This run uses the IHP SG13G2 PDK with a modified .lib file. The gates' delay, capacitance and power values were changed, so the results differ from those of the original IHP SG13G2. The other PDK files (.lef, .gds, wire RC) are unchanged.

**config.mk**
```make
export PLATFORM = ihp-sg13g2
export DESIGN_NAME = uart_rx_cfg
export DESIGN_NICKNAME = d
export VERILOG_FILES = /design/src/rtl/uart_rx_cfg.sv
export SDC_FILE = /design/constraint.sdc
export NUM_CORES = 1
export LEC_CHECK = 0
export BUFFER_PORTS_ARGS = -buffer_cell sg13g2_buf_1
export CORE_UTILIZATION = 53
export DETAILED_ROUTE_END_ITERATION = 16
export LIB_FILES = /design/modified/sg13g2_stdcell_typ_1p20V_25C.lib
export PLACE_DENSITY = 0.86
export SETUP_SLACK_MARGIN = 0.2
export SLEW_MARGIN = 25
export SYNTH_ARGS = -nofsm -noshare
export SYNTH_HDL_FRONTEND = slang
export SYNTH_SLANG_ARGS = --single-unit
```
**constraint.sdc**
```tcl
create_clock -name clk -period 1.32 [get_ports clk]
set_clock_uncertainty 0.1 [all_clocks]
set_input_delay 0.066 -clock clk [delete_from_list [all_inputs] [get_ports clk]]
set_output_delay 0.066 -clock clk [all_outputs]
set_load 0.05 [all_outputs]
```
**src/rtl/uart_rx_cfg.sv**
```systemverilog
// UART receiver: 2-flop synchroniser, 3-sample majority vote, parity/stop checks, valid/ready output.
// Define UART_RX_CMD_EN to add the ASCII command decoder that drives the work/enc outputs.
module uart_rx_cfg #(
    parameter int CLK_FREQ    = 50_000_000,
    parameter int UART_BPS    = 115200,
    parameter int DATA_BITS   = 8,
    parameter int PARITY_MODE = 0,
    parameter int STOP_BITS   = 1
) (
    input  logic                 clk,
    input  logic                 rst_n,
    input  logic                 uart_rxd,
    output logic [DATA_BITS-1:0] rx_data,
    output logic                 rx_valid,
    input  logic                 rx_ready,
    output logic                 parity_err,
    output logic                 frame_err,
    output logic                 overrun,
    output logic                 busy
`ifdef UART_RX_CMD_EN
    ,
    output logic                 work,
    output logic                 enc
`endif
);

    localparam int BPS_CNT = CLK_FREQ / UART_BPS;
    localparam int HALF    = BPS_CNT / 2;
    localparam int CW      = $clog2(BPS_CNT);
    localparam int IW      = $clog2(DATA_BITS);

    localparam logic [CW-1:0] CNT_LAST = CW'(BPS_CNT - 1);
    localparam logic [CW-1:0] SAMP_A   = CW'(HALF - 1);
    localparam logic [CW-1:0] SAMP_B   = CW'(HALF);
    localparam logic [CW-1:0] SAMP_C   = CW'(HALF + 1);

    typedef enum logic [2:0] {IDLE, START, DATA, PARITY, STOP} state_t;

    state_t               state, state_next;
    logic                 rx_meta, rxs;
    logic [CW-1:0]        bit_cnt;
    logic                 samp_a, samp_b;
    logic                 bit_val, resolve, wrap;
    logic [DATA_BITS-1:0] shift_reg;
    logic [IW-1:0]        data_idx;
    logic                 stop_idx;
    logic                 stop_low, parity_bad;
    logic                 frame_done, frame_bad, word_good, load;

    assign resolve    = (bit_cnt == SAMP_C);
    assign wrap       = (bit_cnt == CNT_LAST);
    assign bit_val    = (samp_a & samp_b) | (samp_a & rxs) | (samp_b & rxs);
    assign frame_done = (state == STOP) && resolve && (stop_idx == 1'(STOP_BITS - 1));
    assign frame_bad  = stop_low | ~bit_val;
    assign word_good  = frame_done && !frame_bad && !parity_bad;
    assign load       = word_good && (!rx_valid || rx_ready);
    assign busy       = (state != IDLE);

    always_ff @(posedge clk or negedge rst_n) begin
        if (!rst_n) begin
            rx_meta <= 1'b1;
            rxs     <= 1'b1;
        end else begin
            rx_meta <= uart_rxd;
            rxs     <= rx_meta;
        end
    end

    always_ff @(posedge clk or negedge rst_n) begin
        if (!rst_n) state <= IDLE;
        else        state <= state_next;
    end

    // The last stop bit leaves at its resolve point rather than the wrap, absorbing baud mismatch.
    always_comb begin
        state_next = state;
        case (state)
            IDLE:   if (!rxs) state_next = START;
            START: begin
                if (resolve && bit_val) state_next = IDLE;
                else if (wrap)          state_next = DATA;
            end
            DATA:   if (wrap && data_idx == IW'(DATA_BITS - 1))
                        state_next = (PARITY_MODE != 0) ? PARITY : STOP;
            PARITY: if (wrap) state_next = STOP;
            STOP:   if (frame_done) state_next = IDLE;
            default: state_next = IDLE;
        endcase
    end

    always_ff @(posedge clk or negedge rst_n) begin
        if (!rst_n)                                   bit_cnt <= '0;
        else if (state == IDLE || state_next == IDLE) bit_cnt <= '0;
        else if (wrap)                                bit_cnt <= '0;
        else                                          bit_cnt <= bit_cnt + CW'(1);
    end

    always_ff @(posedge clk or negedge rst_n) begin
        if (!rst_n) begin
            samp_a <= 1'b1;
            samp_b <= 1'b1;
        end else begin
            if (bit_cnt == SAMP_A) samp_a <= rxs;
            if (bit_cnt == SAMP_B) samp_b <= rxs;
        end
    end

    // Bits arrive LSB first, so each one enters at the top and moves down.
    always_ff @(posedge clk or negedge rst_n) begin
        if (!rst_n) begin
            shift_reg  <= '0;
            data_idx   <= '0;
            stop_idx   <= 1'b0;
            stop_low   <= 1'b0;
            parity_bad <= 1'b0;
        end else begin
            case (state)
                IDLE: begin
                    data_idx   <= '0;
                    stop_idx   <= 1'b0;
                    stop_low   <= 1'b0;
                    parity_bad <= 1'b0;
                end
                DATA: begin
                    if (resolve) shift_reg <= {bit_val, shift_reg[DATA_BITS-1:1]};
                    if (wrap)    data_idx  <= data_idx + IW'(1);
                end
                PARITY: if (resolve)
                    parity_bad <= (PARITY_MODE == 1) ? ~(^shift_reg ^ bit_val)
                                                     :  (^shift_reg ^ bit_val);
                STOP: begin
                    if (resolve && !bit_val) stop_low <= 1'b1;
                    if (wrap)                stop_idx <= 1'b1;
                end
                default: ;
            endcase
        end
    end

    always_ff @(posedge clk or negedge rst_n) begin
        if (!rst_n) begin
            rx_data    <= '0;
            rx_valid   <= 1'b0;
            parity_err <= 1'b0;
            frame_err  <= 1'b0;
            overrun    <= 1'b0;
        end else begin
            frame_err  <= frame_done && frame_bad;
            parity_err <= frame_done && !frame_bad && parity_bad;
            overrun    <= word_good && rx_valid && !rx_ready;
            if (load) begin
                rx_data  <= shift_reg;
                rx_valid <= 1'b1;
            end else if (rx_valid && rx_ready) begin
                rx_valid <= 1'b0;
            end
        end
    end

`ifdef UART_RX_CMD_EN
    logic [7:0] cmd_byte;
    assign cmd_byte = 8'(shift_reg);

    always_ff @(posedge clk or negedge rst_n) begin
        if (!rst_n) begin
            work <= 1'b0;
            enc  <= 1'b1;
        end else if (load) begin
            case (cmd_byte)
                8'h57:   work <= 1'b1;
                8'h53:   work <= 1'b0;
                8'h45:   enc  <= 1'b1;
                8'h44:   enc  <= 1'b0;
                default: ;
            endcase
        end
    end
`endif

endmodule

```
**ihp-sg13g2_excerpts/config.mk**
```make
# From ihp-sg13g2/config.mk (excerpt)
# A value set with ?= is a default, which the design's own settings replace.
export DONT_USE_CELLS += \
sg13g2_lgcp_1 \
sg13g2_sighold \
sg13g2_slgcp_1 \
sg13g2_dfrbp_2
export CORE_MARGIN ?= 17.5
export PLACE_DENSITY ?= 0.65
export MIN_ROUTING_LAYER    ?= Metal2
export MAX_ROUTING_LAYER    ?= Metal5
```
**ihp-sg13g2_excerpts/tech.lef**
```lef
# From ihp-sg13g2/lef/sg13g2_tech.lef (excerpt)
LAYER Metal2
  TYPE ROUTING ;
  DIRECTION VERTICAL ;
  PITCH 0.48 ;
  WIDTH 0.20 ;
END Metal2
LAYER Metal3
  TYPE ROUTING ;
  DIRECTION HORIZONTAL ;
  PITCH 0.42 ;
  WIDTH 0.20 ;
END Metal3
LAYER Metal4
  TYPE ROUTING ;
  DIRECTION VERTICAL ;
  PITCH 0.48 ;
  WIDTH 0.20 ;
END Metal4
LAYER Metal5
  TYPE ROUTING ;
  DIRECTION HORIZONTAL ;
  PITCH 0.42 ;
  WIDTH 0.20 ;
END Metal5
# From ihp-sg13g2/lef/sg13g2_stdcell.lef (excerpt)
SITE CoreSite
  CLASS CORE ;
  SIZE 0.48 BY 3.78 ;
END CoreSite
```
**ihp-sg13g2_excerpts/setRC.tcl**
```tcl
# From ihp-sg13g2/setRC.tcl (excerpt)
# Resistance in kohm and capacitance in pF, per um of wire. Final timing uses extracted values instead.
set_layer_rc -layer Metal2 -resistance 2.53519E-03 -capacitance 1.69121E-04
set_layer_rc -layer Metal3 -resistance 1.54329E-03 -capacitance 1.82832E-04
set_layer_rc -layer Metal4 -resistance 6.31424E-04 -capacitance 1.66454E-04
set_layer_rc -layer Metal5 -resistance 6.84051E-04 -capacitance 8.57431E-05
set_wire_rc -signal -resistance 2.07259E-03 -capacitance 1.73072E-04
set_wire_rc -clock -resistance 2.48603E-03 -capacitance 1.44812E-04
```
**ihp-sg13g2_excerpts/modified/cells.lib**
```liberty
/* modified .lib (not the original values) */
/* An excerpt, not the whole library; the values are the modified ones that the flow read. It holds,
   for a selection of cell families, the type with the most instances after synthesis. Some cells of
   the worst setup path after layout are included. Delay tables are given for some arcs of that
   path, cut to the rows and columns near its slews and loads. Where several tables fit an arc's
   edges, the slowest sets its delay; tables that set no delay on this path are left out. The other
   tables are samples, cut to their first index points. Everything else is left out. */
/* /design/modified/sg13g2_stdcell_typ_1p20V_25C.lib (modified) */
library (sg13g2_stdcell_typ_1p20V_25C) {
  delay_model : table_lookup;
  capacitive_load_unit (1,pf);
  leakage_power_unit : "1pW";
  time_unit : "1ns";
  voltage_unit : "1V";
  nom_voltage : 1.2;
  power_lut_template (POWER_7x7ds1) {
    variable_1 : input_transition_time;
    variable_2 : total_output_net_capacitance;
  }
  lu_table_template (TIMING_DELAY_7x7ds1) {
    variable_1 : input_net_transition;
    variable_2 : total_output_net_capacitance;
  }
  power_lut_template (passive_POWER_7x1ds1) {
    variable_1 : input_transition_time;
  }
  cell (sg13g2_a21o_1) {
    area : 12.7008;
    pin (X) {
      direction : "output";
      function : "((A1*A2)+B1)";
      max_capacitance : 0.3;
      timing () {
        related_pin : "A1";
        timing_sense : positive_unate;
        timing_type : combinational;
        when : "!B1";
        cell_fall (TIMING_DELAY_7x7ds1) {
          index_1 ("0.0186, 0.0966, 0.174");
          index_2 ("0.001, 0.0234");
          values ( \
            "0.08835, 0.149443", \
            "0.117037, 0.178781", \
            "0.136323, 0.199758" \
          );
        }
      }
    }
    pin (A1) {
      direction : "input";
      capacitance : 0.00228277;
    }
    pin (A2) {
      direction : "input";
      capacitance : 0.00235817;
    }
    pin (B1) {
      direction : "input";
      capacitance : 0.00221057;
    }
  }
  cell (sg13g2_a21oi_1) {
    area : 9.072;
    cell_leakage_power : 70.9757;
    pin (Y) {
      direction : "output";
      function : "!((A1*A2)+B1)";
      max_capacitance : 0.3;
    }
    pin (A1) {
      direction : "input";
      capacitance : 0.00253169;
    }
    pin (A2) {
      direction : "input";
      capacitance : 0.00256157;
    }
    pin (B1) {
      direction : "input";
      capacitance : 0.00241776;
    }
  }
  cell (sg13g2_and2_1) {
    area : 9.072;
    cell_leakage_power : 89.4465;
    pin (X) {
      direction : "output";
      function : "(A*B)";
      max_capacitance : 0.3;
    }
    pin (A) {
      direction : "input";
      capacitance : 0.0021866;
    }
    pin (B) {
      direction : "input";
      capacitance : 0.00218106;
    }
  }
  cell (sg13g2_and2_2) {
    area : 10.8864;
    pin (X) {
      direction : "output";
      function : "(A*B)";
      max_capacitance : 0.6;
      timing () {
        related_pin : "A";
        timing_sense : positive_unate;
        timing_type : combinational;
        cell_rise (TIMING_DELAY_7x7ds1) {
          index_1 ("0.0966, 0.174");
          index_2 ("0.001, 0.0468, 0.078");
          values ( \
            "0.132655, 0.220763, 0.270052", \
            "0.161803, 0.252044, 0.301456" \
          );
        }
      }
    }
    pin (A) {
      direction : "input";
      capacitance : 0.00218323;
    }
    pin (B) {
      direction : "input";
      capacitance : 0.00219577;
    }
  }
  cell (sg13g2_buf_2) {
    area : 9.072;
    pin (X) {
      direction : "output";
      function : "A";
      max_capacitance : 0.6;
      timing () {
        related_pin : "A";
        timing_sense : positive_unate;
        timing_type : combinational;
        cell_rise (TIMING_DELAY_7x7ds1) {
          index_1 ("0.0186, 0.0966, 0.174");
          index_2 ("0.001, 0.0468");
          values ( \
            "0.0532649, 0.119892", \
            "0.088833, 0.156487", \
            "0.111846, 0.180908" \
          );
        }
      }
    }
    pin (A) {
      direction : "input";
      capacitance : 0.00256687;
    }
  }
  cell (sg13g2_buf_8) {
    area : 23.5872;
    cell_leakage_power : 450.249;
    pin (X) {
      direction : "output";
      function : "A";
      max_capacitance : 2.4;
    }
    pin (A) {
      direction : "input";
      capacitance : 0.00839446;
    }
  }
  cell (sg13g2_dfrbpq_1) {
    area : 48.9888;
    cell_leakage_power : 255.258;
    pin (Q) {
      direction : "output";
      function : "IQ";
      max_capacitance : 0.3;
    }
    pin (CLK) {
      direction : "input";
      capacitance : 0.00229883;
      internal_power () {
        rise_power (passive_POWER_7x1ds1) {
          index_1 ("0.0186, 0.0966");
          values ( \
            "0.0109363, 0.0105539" \
          );
        }
      }
    }
    pin (D) {
      direction : "input";
      capacitance : 0.00117828;
    }
    pin (RESET_B) {
      direction : "input";
      capacitance : 0.00422193;
    }
    ff (IQ,IQN) {
      clear : "RESET_B'";
      clocked_on : "CLK";
      next_state : "D";
    }
  }
  cell (sg13g2_dfrbpq_2) {
    area : 50.8032;
    pin (Q) {
      direction : "output";
      function : "IQ";
      max_capacitance : 0.6;
      timing () {
        related_pin : "CLK";
        timing_sense : non_unate;
        timing_type : rising_edge;
        cell_rise (TIMING_DELAY_7x7ds1) {
          index_1 ("0.0186, 0.0966");
          index_2 ("0.001, 0.0468");
          values ( \
            "0.187576, 0.267954", \
            "0.229631, 0.309999" \
          );
        }
      }
    }
    pin (CLK) {
      direction : "input";
      capacitance : 0.00230662;
    }
    pin (D) {
      direction : "input";
      capacitance : 0.00118132;
    }
    pin (RESET_B) {
      direction : "input";
      capacitance : 0.0042585;
    }
    ff (IQ,IQN) {
      clear : "RESET_B'";
      clocked_on : "CLK";
      next_state : "D";
    }
  }
  cell (sg13g2_inv_1) {
    area : 5.4432;
    cell_leakage_power : 49.1425;
    pin (Y) {
      direction : "output";
      function : "!(A)";
      max_capacitance : 0.3;
      timing () {
        related_pin : "A";
        timing_sense : negative_unate;
        timing_type : combinational;
        cell_rise (TIMING_DELAY_7x7ds1) {
          index_1 ("0.0186, 0.0966");
          index_2 ("0.001, 0.0234");
          values ( \
            "0.0211816, 0.0874438", \
            "0.0410284, 0.1312" \
          );
        }
      }
    }
    pin (A) {
      direction : "input";
      capacitance : 0.0028101;
    }
  }
  cell (sg13g2_mux2_1) {
    area : 18.144;
    cell_leakage_power : 229.095;
    pin (X) {
      direction : "output";
      function : "(!S*A0)+(S*A1)";
      max_capacitance : 0.3;
      timing () {
        related_pin : "S";
        timing_sense : negative_unate;
        timing_type : combinational;
        when : "(A0 * !A1)";
        cell_fall (TIMING_DELAY_7x7ds1) {
          index_1 ("0.0186, 0.0966");
          index_2 ("0.001, 0.0234, 0.039");
          values ( \
            "0.189892, 0.280417, 0.329911", \
            "0.235629, 0.326056, 0.375717" \
          );
        }
      }
      internal_power () {
        related_pin : "S";
        rise_power (POWER_7x7ds1) {
          index_1 ("0.0186, 0.0966");
          index_2 ("0.001, 0.0234, 0.039");
          values ( \
            "0.00644451, 0.00671473, 0.00673426", \
            "0.00637966, 0.00663618, 0.00667764" \
          );
        }
      }
    }
    pin (A0) {
      direction : "input";
      capacitance : 0.00314202;
    }
    pin (A1) {
      direction : "input";
      capacitance : 0.00325961;
    }
    pin (S) {
      direction : "input";
      capacitance : 0.00570685;
    }
  }
  cell (sg13g2_nand2_1) {
    area : 7.2576;
    pin (Y) {
      direction : "output";
      function : "!(A*B)";
      max_capacitance : 0.3;
      timing () {
        related_pin : "B";
        timing_sense : negative_unate;
        timing_type : combinational;
        cell_fall (TIMING_DELAY_7x7ds1) {
          index_1 ("0.0186, 0.0966, 0.174");
          index_2 ("0.001, 0.0234");
          values ( \
            "0.0283993, 0.103822", \
            "0.0483525, 0.133699", \
            "0.0599167, 0.159051" \
          );
        }
      }
    }
    pin (A) {
      direction : "input";
      capacitance : 0.0024819;
    }
    pin (B) {
      direction : "input";
      capacitance : 0.00256118;
    }
  }
  cell (sg13g2_nand3_1) {
    area : 9.072;
    cell_leakage_power : 74.1071;
    pin (Y) {
      direction : "output";
      function : "!(A*B*C)";
      max_capacitance : 0.3;
    }
    pin (A) {
      direction : "input";
      capacitance : 0.0024766;
    }
    pin (B) {
      direction : "input";
      capacitance : 0.00258816;
    }
    pin (C) {
      direction : "input";
      capacitance : 0.00256209;
    }
  }
  cell (sg13g2_nor2_1) {
    area : 7.2576;
    cell_leakage_power : 45.6079;
    pin (Y) {
      direction : "output";
      function : "!(A+B)";
      max_capacitance : 0.3;
    }
    pin (A) {
      direction : "input";
      capacitance : 0.00322312;
    }
    pin (B) {
      direction : "input";
      capacitance : 0.0030942;
    }
  }
  cell (sg13g2_nor4_2) {
    area : 21.7728;
    pin (Y) {
      direction : "output";
      function : "!(A+B+C+D)";
      max_capacitance : 0.6;
      timing () {
        related_pin : "B";
        timing_sense : negative_unate;
        timing_type : combinational;
        cell_rise (TIMING_DELAY_7x7ds1) {
          index_1 ("0.0186, 0.0966");
          index_2 ("0.001, 0.0468");
          values ( \
            "0.0915057, 0.32784", \
            "0.113324, 0.350801" \
          );
        }
      }
    }
    pin (A) {
      direction : "input";
      capacitance : 0.00610441;
    }
    pin (B) {
      direction : "input";
      capacitance : 0.00606019;
    }
    pin (C) {
      direction : "input";
      capacitance : 0.00601238;
    }
    pin (D) {
      direction : "input";
      capacitance : 0.00586601;
    }
  }
  cell (sg13g2_o21ai_1) {
    area : 9.072;
    cell_leakage_power : 78.5168;
    pin (Y) {
      direction : "output";
      function : "!((A1+A2)*B1)";
      max_capacitance : 0.3;
      timing () {
        related_pin : "A1";
        timing_sense : negative_unate;
        timing_type : combinational;
        cell_rise (TIMING_DELAY_7x7ds1) {
          index_1 ("0.0186, 0.0966");
          index_2 ("0.001, 0.0234");
          values ( \
            "0.051468, 0.172193", \
            "0.0734182, 0.197145" \
          );
        }
      }
    }
    pin (A1) {
      direction : "input";
      capacitance : 0.00279839;
    }
    pin (A2) {
      direction : "input";
      capacitance : 0.0027727;
    }
    pin (B1) {
      direction : "input";
      capacitance : 0.00266399;
    }
  }
  cell (sg13g2_or2_1) {
    area : 9.072;
    cell_leakage_power : 65.4901;
    pin (X) {
      direction : "output";
      function : "(A+B)";
      max_capacitance : 0.3;
      timing () {
        related_pin : "A";
        timing_sense : positive_unate;
        timing_type : combinational;
        cell_rise (TIMING_DELAY_7x7ds1) {
          index_1 ("0.0186, 0.0966, 0.174");
          index_2 ("0.001, 0.0234, 0.039");
          values ( \
            "0.0467844, 0.101543, 0.137592", \
            "0.0776302, 0.132823, 0.168917", \
            "0.0975225, 0.153437, 0.189496" \
          );
        }
      }
    }
    pin (A) {
      direction : "input";
      capacitance : 0.00237;
    }
    pin (B) {
      direction : "input";
      capacitance : 0.00220524;
    }
  }
  cell (sg13g2_xnor2_1) {
    area : 14.5152;
    cell_leakage_power : 157.761;
    pin (Y) {
      direction : "output";
      function : "!(A^B)";
      max_capacitance : 0.3;
      timing () {
        related_pin : "A";
        timing_sense : non_unate;
        timing_type : combinational;
        cell_rise (TIMING_DELAY_7x7ds1) {
          index_1 ("0.0186, 0.0966, 0.174");
          index_2 ("0.001, 0.0234, 0.039");
          values ( \
            "0.0533082, 0.182687, 0.27082", \
            "0.080299, 0.214211, 0.302701", \
            "0.0970663, 0.24144, 0.330694" \
          );
        }
      }
      internal_power () {
        related_pin : "B";
        rise_power (POWER_7x7ds1) {
          index_1 ("0.0186, 0.0966");
          index_2 ("0.001, 0.0234");
          values ( \
            "0.0081933, 0.00815925", \
            "0.00784599, 0.00800837" \
          );
        }
      }
    }
    pin (A) {
      direction : "input";
      capacitance : 0.00517205;
    }
    pin (B) {
      direction : "input";
      capacitance : 0.00468125;
    }
  }
}
```
(results with the modified .lib)
Word level (Yosys, flattened, before mapping)

Cells that the tools add are included.

Flip-flop bits (word level): 42
Word-level logic and storage cells: 92
Bits of input ports: 4
Output and inout bits: 13

Reductions and logical operators: 33
Bitwise logic cells: 9
Eq/ne operators: 13
Multiplexer cells: 19
Add/sub/neg operators: 2

Operators by type and width:

| kind                | count |
|---|---|
| $eq 9x8->1 const B  | 3 |
| $mux 3              | 7 |
| $mux 9              | 2 |
| $pmux 3 s5          | 1 |
| $logic_and 1x1->1   | 13 |
| $reduce_and 2->1    | 5 |
| $add 9x1->9 const B | 1 |
| $eq 9x9->1 const B  | 1 |
| $reduce_bool 2->1   | 4 |
| $reduce_xor 8->1    | 1 |
| $eq 3x2->1 const B  | 2 |
| $eq 3x3->1 const B  | 2 |
| $logic_not 3->1     | 2 |
| $ne 2x2->1 const B  | 3 |
| $pmux 1 s2          | 3 |
| $pmux 3 s2          | 1 |
| $logic_not 1->1     | 5 |
| $mux 1              | 5 |
| $add 3x1->3 const B | 1 |
| $and 1x1->1         | 3 |
| $eq 3x1->1 const B  | 1 |
| $or 1x1->1          | 3 |
| $reduce_bool 3->1   | 1 |
| $logic_or 1x1->1    | 2 |
| other kinds (3)     | 4 |

Depth between registers and ports, before layout

Depth in word-level cells: 10
Depth in mapped cells: 6

Worst setup path after synthesis

Ideal clock, no wire load.

Path type: register to register
From: register bit_cnt[1]
To: register data_idx[0]
Setup slack: 0.058 ns
Stages on the path, launching flop included: 7
Period minus slack after synthesis: 1.262 ns
Path buffers: 1
Arrival: 1.029 ns
Required time: 1.087 ns
Setup time: 0.133 ns
Path through: dfrbpq_1 > nand2b_1 > nor4_2 > and2_1 > buf_8 > mux2_1 > a21o_1

Cells in the longest elaborated chain, start to end: 3

Ends and longest elaborated chain:

| item                       | RTL line | RTL |
|---|---|---|
| start, declared            | 41       | `logic [CW-1:0] bit_cnt;` |
| start signal, assigned     | 95       | `else bit_cnt <= bit_cnt + CW'(1);` |
| $eq 9x9->1                 | 51       | `assign wrap = (bit_cnt == CNT_LAST);` |
| $ne 2x2->1 (no line)       | --       |  |
| $reduce_and 2->1 (no line) | --       |  |
| end signal, assigned       | 126      | `if (wrap) data_idx <= data_idx + IW'(1);` |
| end, declared              | 45       | `logic [IW-1:0] data_idx;` |

Every way passes these cells.
A chain may end at the register's enable or synchronous reset.

Worst setup path after layout

From: register bit_cnt[5]
To: register data_idx[0]

Same word-level chain as after synthesis.

The excerpt's cells in the synthesized netlist

Cells by type:

| library cell                  | count | area (sq um) |
|---|---|---|
| dfrbpq_1                      | 42    | 2057.5 |
| mux2_1                        | 18    | 326.6 |
| nor2_1                        | 15    | 108.9 |
| xnor2_1                       | 10    | 145.2 |
| nand3_1                       | 10    | 90.7 |
| a21oi_1                       | 9     | 81.6 |
| nand2_1                       | 7     | 50.8 |
| o21ai_1                       | 6     | 54.4 |
| inv_1                         | 5     | 27.2 |
| and2_1                        | 4     | 36.3 |
| a21o_1                        | 3     | 38.1 |
| or2_1                         | 3     | 27.2 |
| buf_8                         | 2     | 47.2 |
| nor4_2                        | 2     | 43.5 |
| buf_2                         | 1     | 9.1 |
| types not in the excerpt (13) | 48    | 533.4 |
| total                         | 185   | 3677.8 |

Cell delays on the worst setup path of the routed design

With extracted wires. A load is pins plus wire; the timer also models wire resistance, so a delay can differ from the table's value at that load.

Path type: register to register
Launch clock arrival: 0.2055 ns

Arc by arc:

| library cell | timing arc | edges        | input wire delay (ns) | input slew (ns) | load (pF) | arc delay (ns) | output arrival (ns) |
|---|---|---|---|---|---|---|---|
| dfrbpq_2     | CLK -> Q   | rise -> rise | 0.0000                | 0.0358          | 0.0094    | 0.2115         | 0.4170 |
| buf_2        | A -> X     | rise -> rise | 0.0001                | 0.0377          | 0.0162    | 0.0842         | 0.5013 |
| nand2_1      | B -> Y     | rise -> fall | 0.0001                | 0.0416          | 0.0136    | 0.0783         | 0.5798 |
| nor4_2       | B -> Y     | fall -> rise | 0.0003                | 0.0730          | 0.0110    | 0.1583         | 0.7383 |
| and2_2       | A -> X     | rise -> rise | 0.0002                | 0.1294          | 0.0121    | 0.1665         | 0.9050 |
| mux2_1       | S -> X     | rise -> fall | 0.0001                | 0.0505          | 0.0049    | 0.2243         | 1.1294 |
| a21o_1       | A1 -> X    | fall -> fall | 0.0001                | 0.0559          | 0.0019    | 0.1045         | 1.2339 |

Arrival: 1.2339 ns
Required time: 1.3078 ns
Setup slack: 0.0739 ns

(results with the modified .lib)
==> qor.log <==
qor: run_status.run_status finished clean
qor: global_routing.via_count_of_the_first_global_routing_pass 1588
qor: pwr.swShare 16.2%
qor: pwr.internal_power 2.20 mW
qor: yosys.syn_area 0.00368 mm2
qor: floorplanning.tap-cell-count 0
qor: final_layout.finish.net_count 253
qor: final_layout.layout-drive-gt1-share 24.4%
qor: critical_path.setup.worst_path.start_class flop
qor: pwr.switching_power 0.425 mW
qor: critical_path.cp.buffers_inverters 1
qor: critical_path.critical-path-top-delay-family simple AND/OR/NAND/NOR gates
qor: cts.clk_root_buffer_cell sg13g2_buf_4
qor: global_routing.grt_antenna_before_repair 0
qor: drt.wirelength 6120 um
qor: timing.fmax 803 MHz
qor: placement.number_of_port_buffers 16
qor: yosys.synth_top_area_share 55.9%
qor: cts.cts.sink_count 42
qor: placement.pre_cts_ws 0.00528 ns
qor: critical_path.crit_chain buf_2, nand2_1, nor4_2, and2_2, mux2_1, a21o_1
qor: cts.numCtsBuffers 9
qor: global_routing.grt_overflow 0
qor: yosys.synthesis.area_per_instance 19.9 um2
qor: cts.clkLatencyLatePin 0.21 ns
qor: drt.route.metal3.wl 2590 um
qor: timing.final_worst_slack 0.0739 ns
qor: drt.vias 1586
qor: critical_path.worst-endpoint-required 1.31 ns
qor: critical_path.end_kind flop
qor: timing.fanout_violations 0
qor: yosys.yosysSeqAreaShare 55.9%
qor: yosys.synth_cell_types 28
qor: floorplanning.floorplan.die.width 118 um
qor: timing.worst_slew_margin_relative_to_its_limit 91.4%
qor: floorplanning.ios 17
qor: final_layout.largest_register_ff_count 9
qor: global_routing.grt_pass1_wl 9470 um
qor: timing.finalHoldViolations 0
qor: critical_path.timing_worst_setup_path_type reg -> reg
qor: drt.dr.first_iter.drc_count 212
qor: placement.gp_congestion 0.455
qor: critical_path.cp_data_arrival_time 1.23 ns
qor: global_routing.maximum_number_of_pins_on_one_net_before_global_route_repair 9
qor: critical_path.rr_worst_depth 6
qor: timing.timing.setup.tns 0 ns
qor: timing.period_minus_slack 1.25 ns
qor: drt.route.antenna.remaining_nets 0
qor: final_layout.mostFrequentLayoutCell sg13g2_buf_1
qor: drt.route.detailed.wl_per_inst 24.1 um
qor: critical_path.cpMaxStageDelayCell sg13g2_mux2_1
qor: pwr.power.density_cell_area 593 mW/mm2
qor: flow_run.maxCapViolations 0
qor: timing.grt_setup_unrepaired yes
qor: floorplanning.floorplan.initialDensity 55.8%
qor: cts.h-tree-depth 3
qor: yosys.synth_fp_nets 189
qor: pwr.comb_power_share 9.4%
qor: pwr.ir_worst_vdd 3.27 mV
qor: drt.detail_route.wirelength.metal2 3160 um
qor: floorplanning.fp.dieH 118 um
qor: floorplanning.row_count 21
qor: hold_path.hold_path_depth 0
qor: drt.metal4WireLength 364 um
qor: drt.drt_first_pass_iters 4
qor: hold_path.worst_hold_path_type reg -> reg
qor: yosys.yosys-top-cells-area sg13g2_dfrbpq_1, sg13g2_mux2_1, sg13g2_xnor2_1
qor: final_layout.synthToLayoutAreaGrowth 20.5%
qor: final_layout.most-common-layout-cells sg13g2_buf_1, sg13g2_dfrbpq_1, sg13g2_mux2_1, sg13g2_buf_2, sg13g2_nor2_1
qor: cts.clock_tree.buffer_depth 2
qor: timing.max_slew.worst_pin.slew 0.215 ns
qor: timing.finalMaxSlewViolations 0
qor: placement.dp_hpwl 4000 um
qor: pwr.leakage 125 nW
qor: final_layout.insertedDiodeCount 0
qor: critical_path.cpPeakStageDelay 0.22 ns
qor: yosys.post-synth-top-area-cell sg13g2_dfrbpq_1
qor: floorplanning.core_region 0.00659 mm2
qor: timing.layout_worst_path_cycle_share 94.4%
qor: yosys.synthCells 185
qor: drt.vias_per_cell 6.24
qor: yosys.ys_seq_elements 42
qor: pwr.share_clk_of_total_power 20.7%
qor: drt.drc 0
qor: critical_path.crit_path_max_fanout 4
qor: cts.cts_tree done
qor: cts.clk_transition_reported_paths 0.04 ns
qor: floorplanning.die-area 0.0140 mm2
qor: global_routing.grt_use_total 6.07%
qor: yosys.synth_warnings 1
qor: timing.final_report_setup_violation_count 0
qor: pwr.seq_power_share 69.8%
qor: critical_path.worstSetupPathDepth 6
## cell families after synthesis
group | synth area share (%)
simple gates | 20.9
mux | 8.88
compound gates | 5.13
flops | 55.9
buf+inv | 3.26
xor+xnor | 5.92
## per-layer routing
metal | global-route usage [%] | share of wire (%)
Metal4 | 0.102 | 6.0
Metal2 | 15.7 | 52
Metal3 | 9.27 | 42
Metal5 | 0 | 0
## timing repair
item	in CTS	in global routing
pin swaps	2	6
endpoints found under the setup margin	33	39
resized for setup	20	25
hold buffers	2	1
setup buffers	10	6
endpoints found under the hold margin	3	2
## layout make-up
cell class	instances	area [um2]
repair buffers	59	548
clock buffers	16	192
fillers	302	2160
inverters	5	27.2
multi-input cells	132	1590
flip-flops and latches	42	2070
## synthesized netlist by cell type (all sizes together)
| cell type | n |
|---|---|
| mux2 | 18 |
| nor2b | 8 |
| xor2 | 5 |
| buf | 6 |
| dfrbpq | 42 |
| a21oi | 9 |
| nand3b | 3 |
| a221oi | 1 |
| nor2 | 15 |
| a21o | 3 |
| xnor2 | 10 |
| inv | 5 |
| nor4 | 10 |
| o21ai | 6 |
| nand4 | 6 |
| nand2b | 9 |
| and2 | 4 |
| nand3 | 10 |
| nor3 | 4 |
| nand2 | 7 |
| and4 | 1 |
| or2 | 3 |
## power by group through the flow
stage | logic [mW] | clock network, mW | registers, mW
3_5_place_dp | 0.175 | 0 | 1.85
3_3_place_gp | 0.172 | 0 | 1.85
6_report | 0.248 | 0.544 | 1.83
2_1_floorplan | 0.119 | 0 | 1.84
5_1_grt | 0.268 | 0.609 | 1.84
4_1_cts | 0.213 | 0.557 | 1.83
## path summary, 6_finish.rpt
kind                            slack (ns)        from     endpoint
worst max-delay path                  0.07  bit_cnt[5]  data_idx[0]
min in group asynchronous             0.34       rst_n   bit_cnt[2]
worst max register to register        0.07  bit_cnt[5]  data_idx[0]
worst min register to register        0.13     rx_meta          rxs
max in group asynchronous             0.36       rst_n   rx_data[3]
worst min-delay path                  0.13     rx_meta          rxs
## stage by stage
stage	util (%)	cells	hold slack [ns]	power (mW)	cell area, um2
3_5_place_dp	59.0	219	0.0750	2.03	3890
2_1_floorplan	-	185	0.0208	1.96	3680
4_1_cts	64.9	247	0.00664	2.60	4280
3_3_place_gp	59.0	219	0.0751	2.02	3890
5_1_grt	67.2	254	0.141	2.72	4430
6_report	67.2	254	0.129	2.63	4430
## worst reg2reg max path, delay by kind of cell (launching register included)
family	cells	stage delay, ns
buffers and inverters	1	0.08
multiplexers	1	0.22
AND/OR/NAND/NOR	3	0.41
AO/OA/AOI/OAI	1	0.10
flip-flops	1	0.21
No activity file was read; power rests on OpenSTA's default activity.
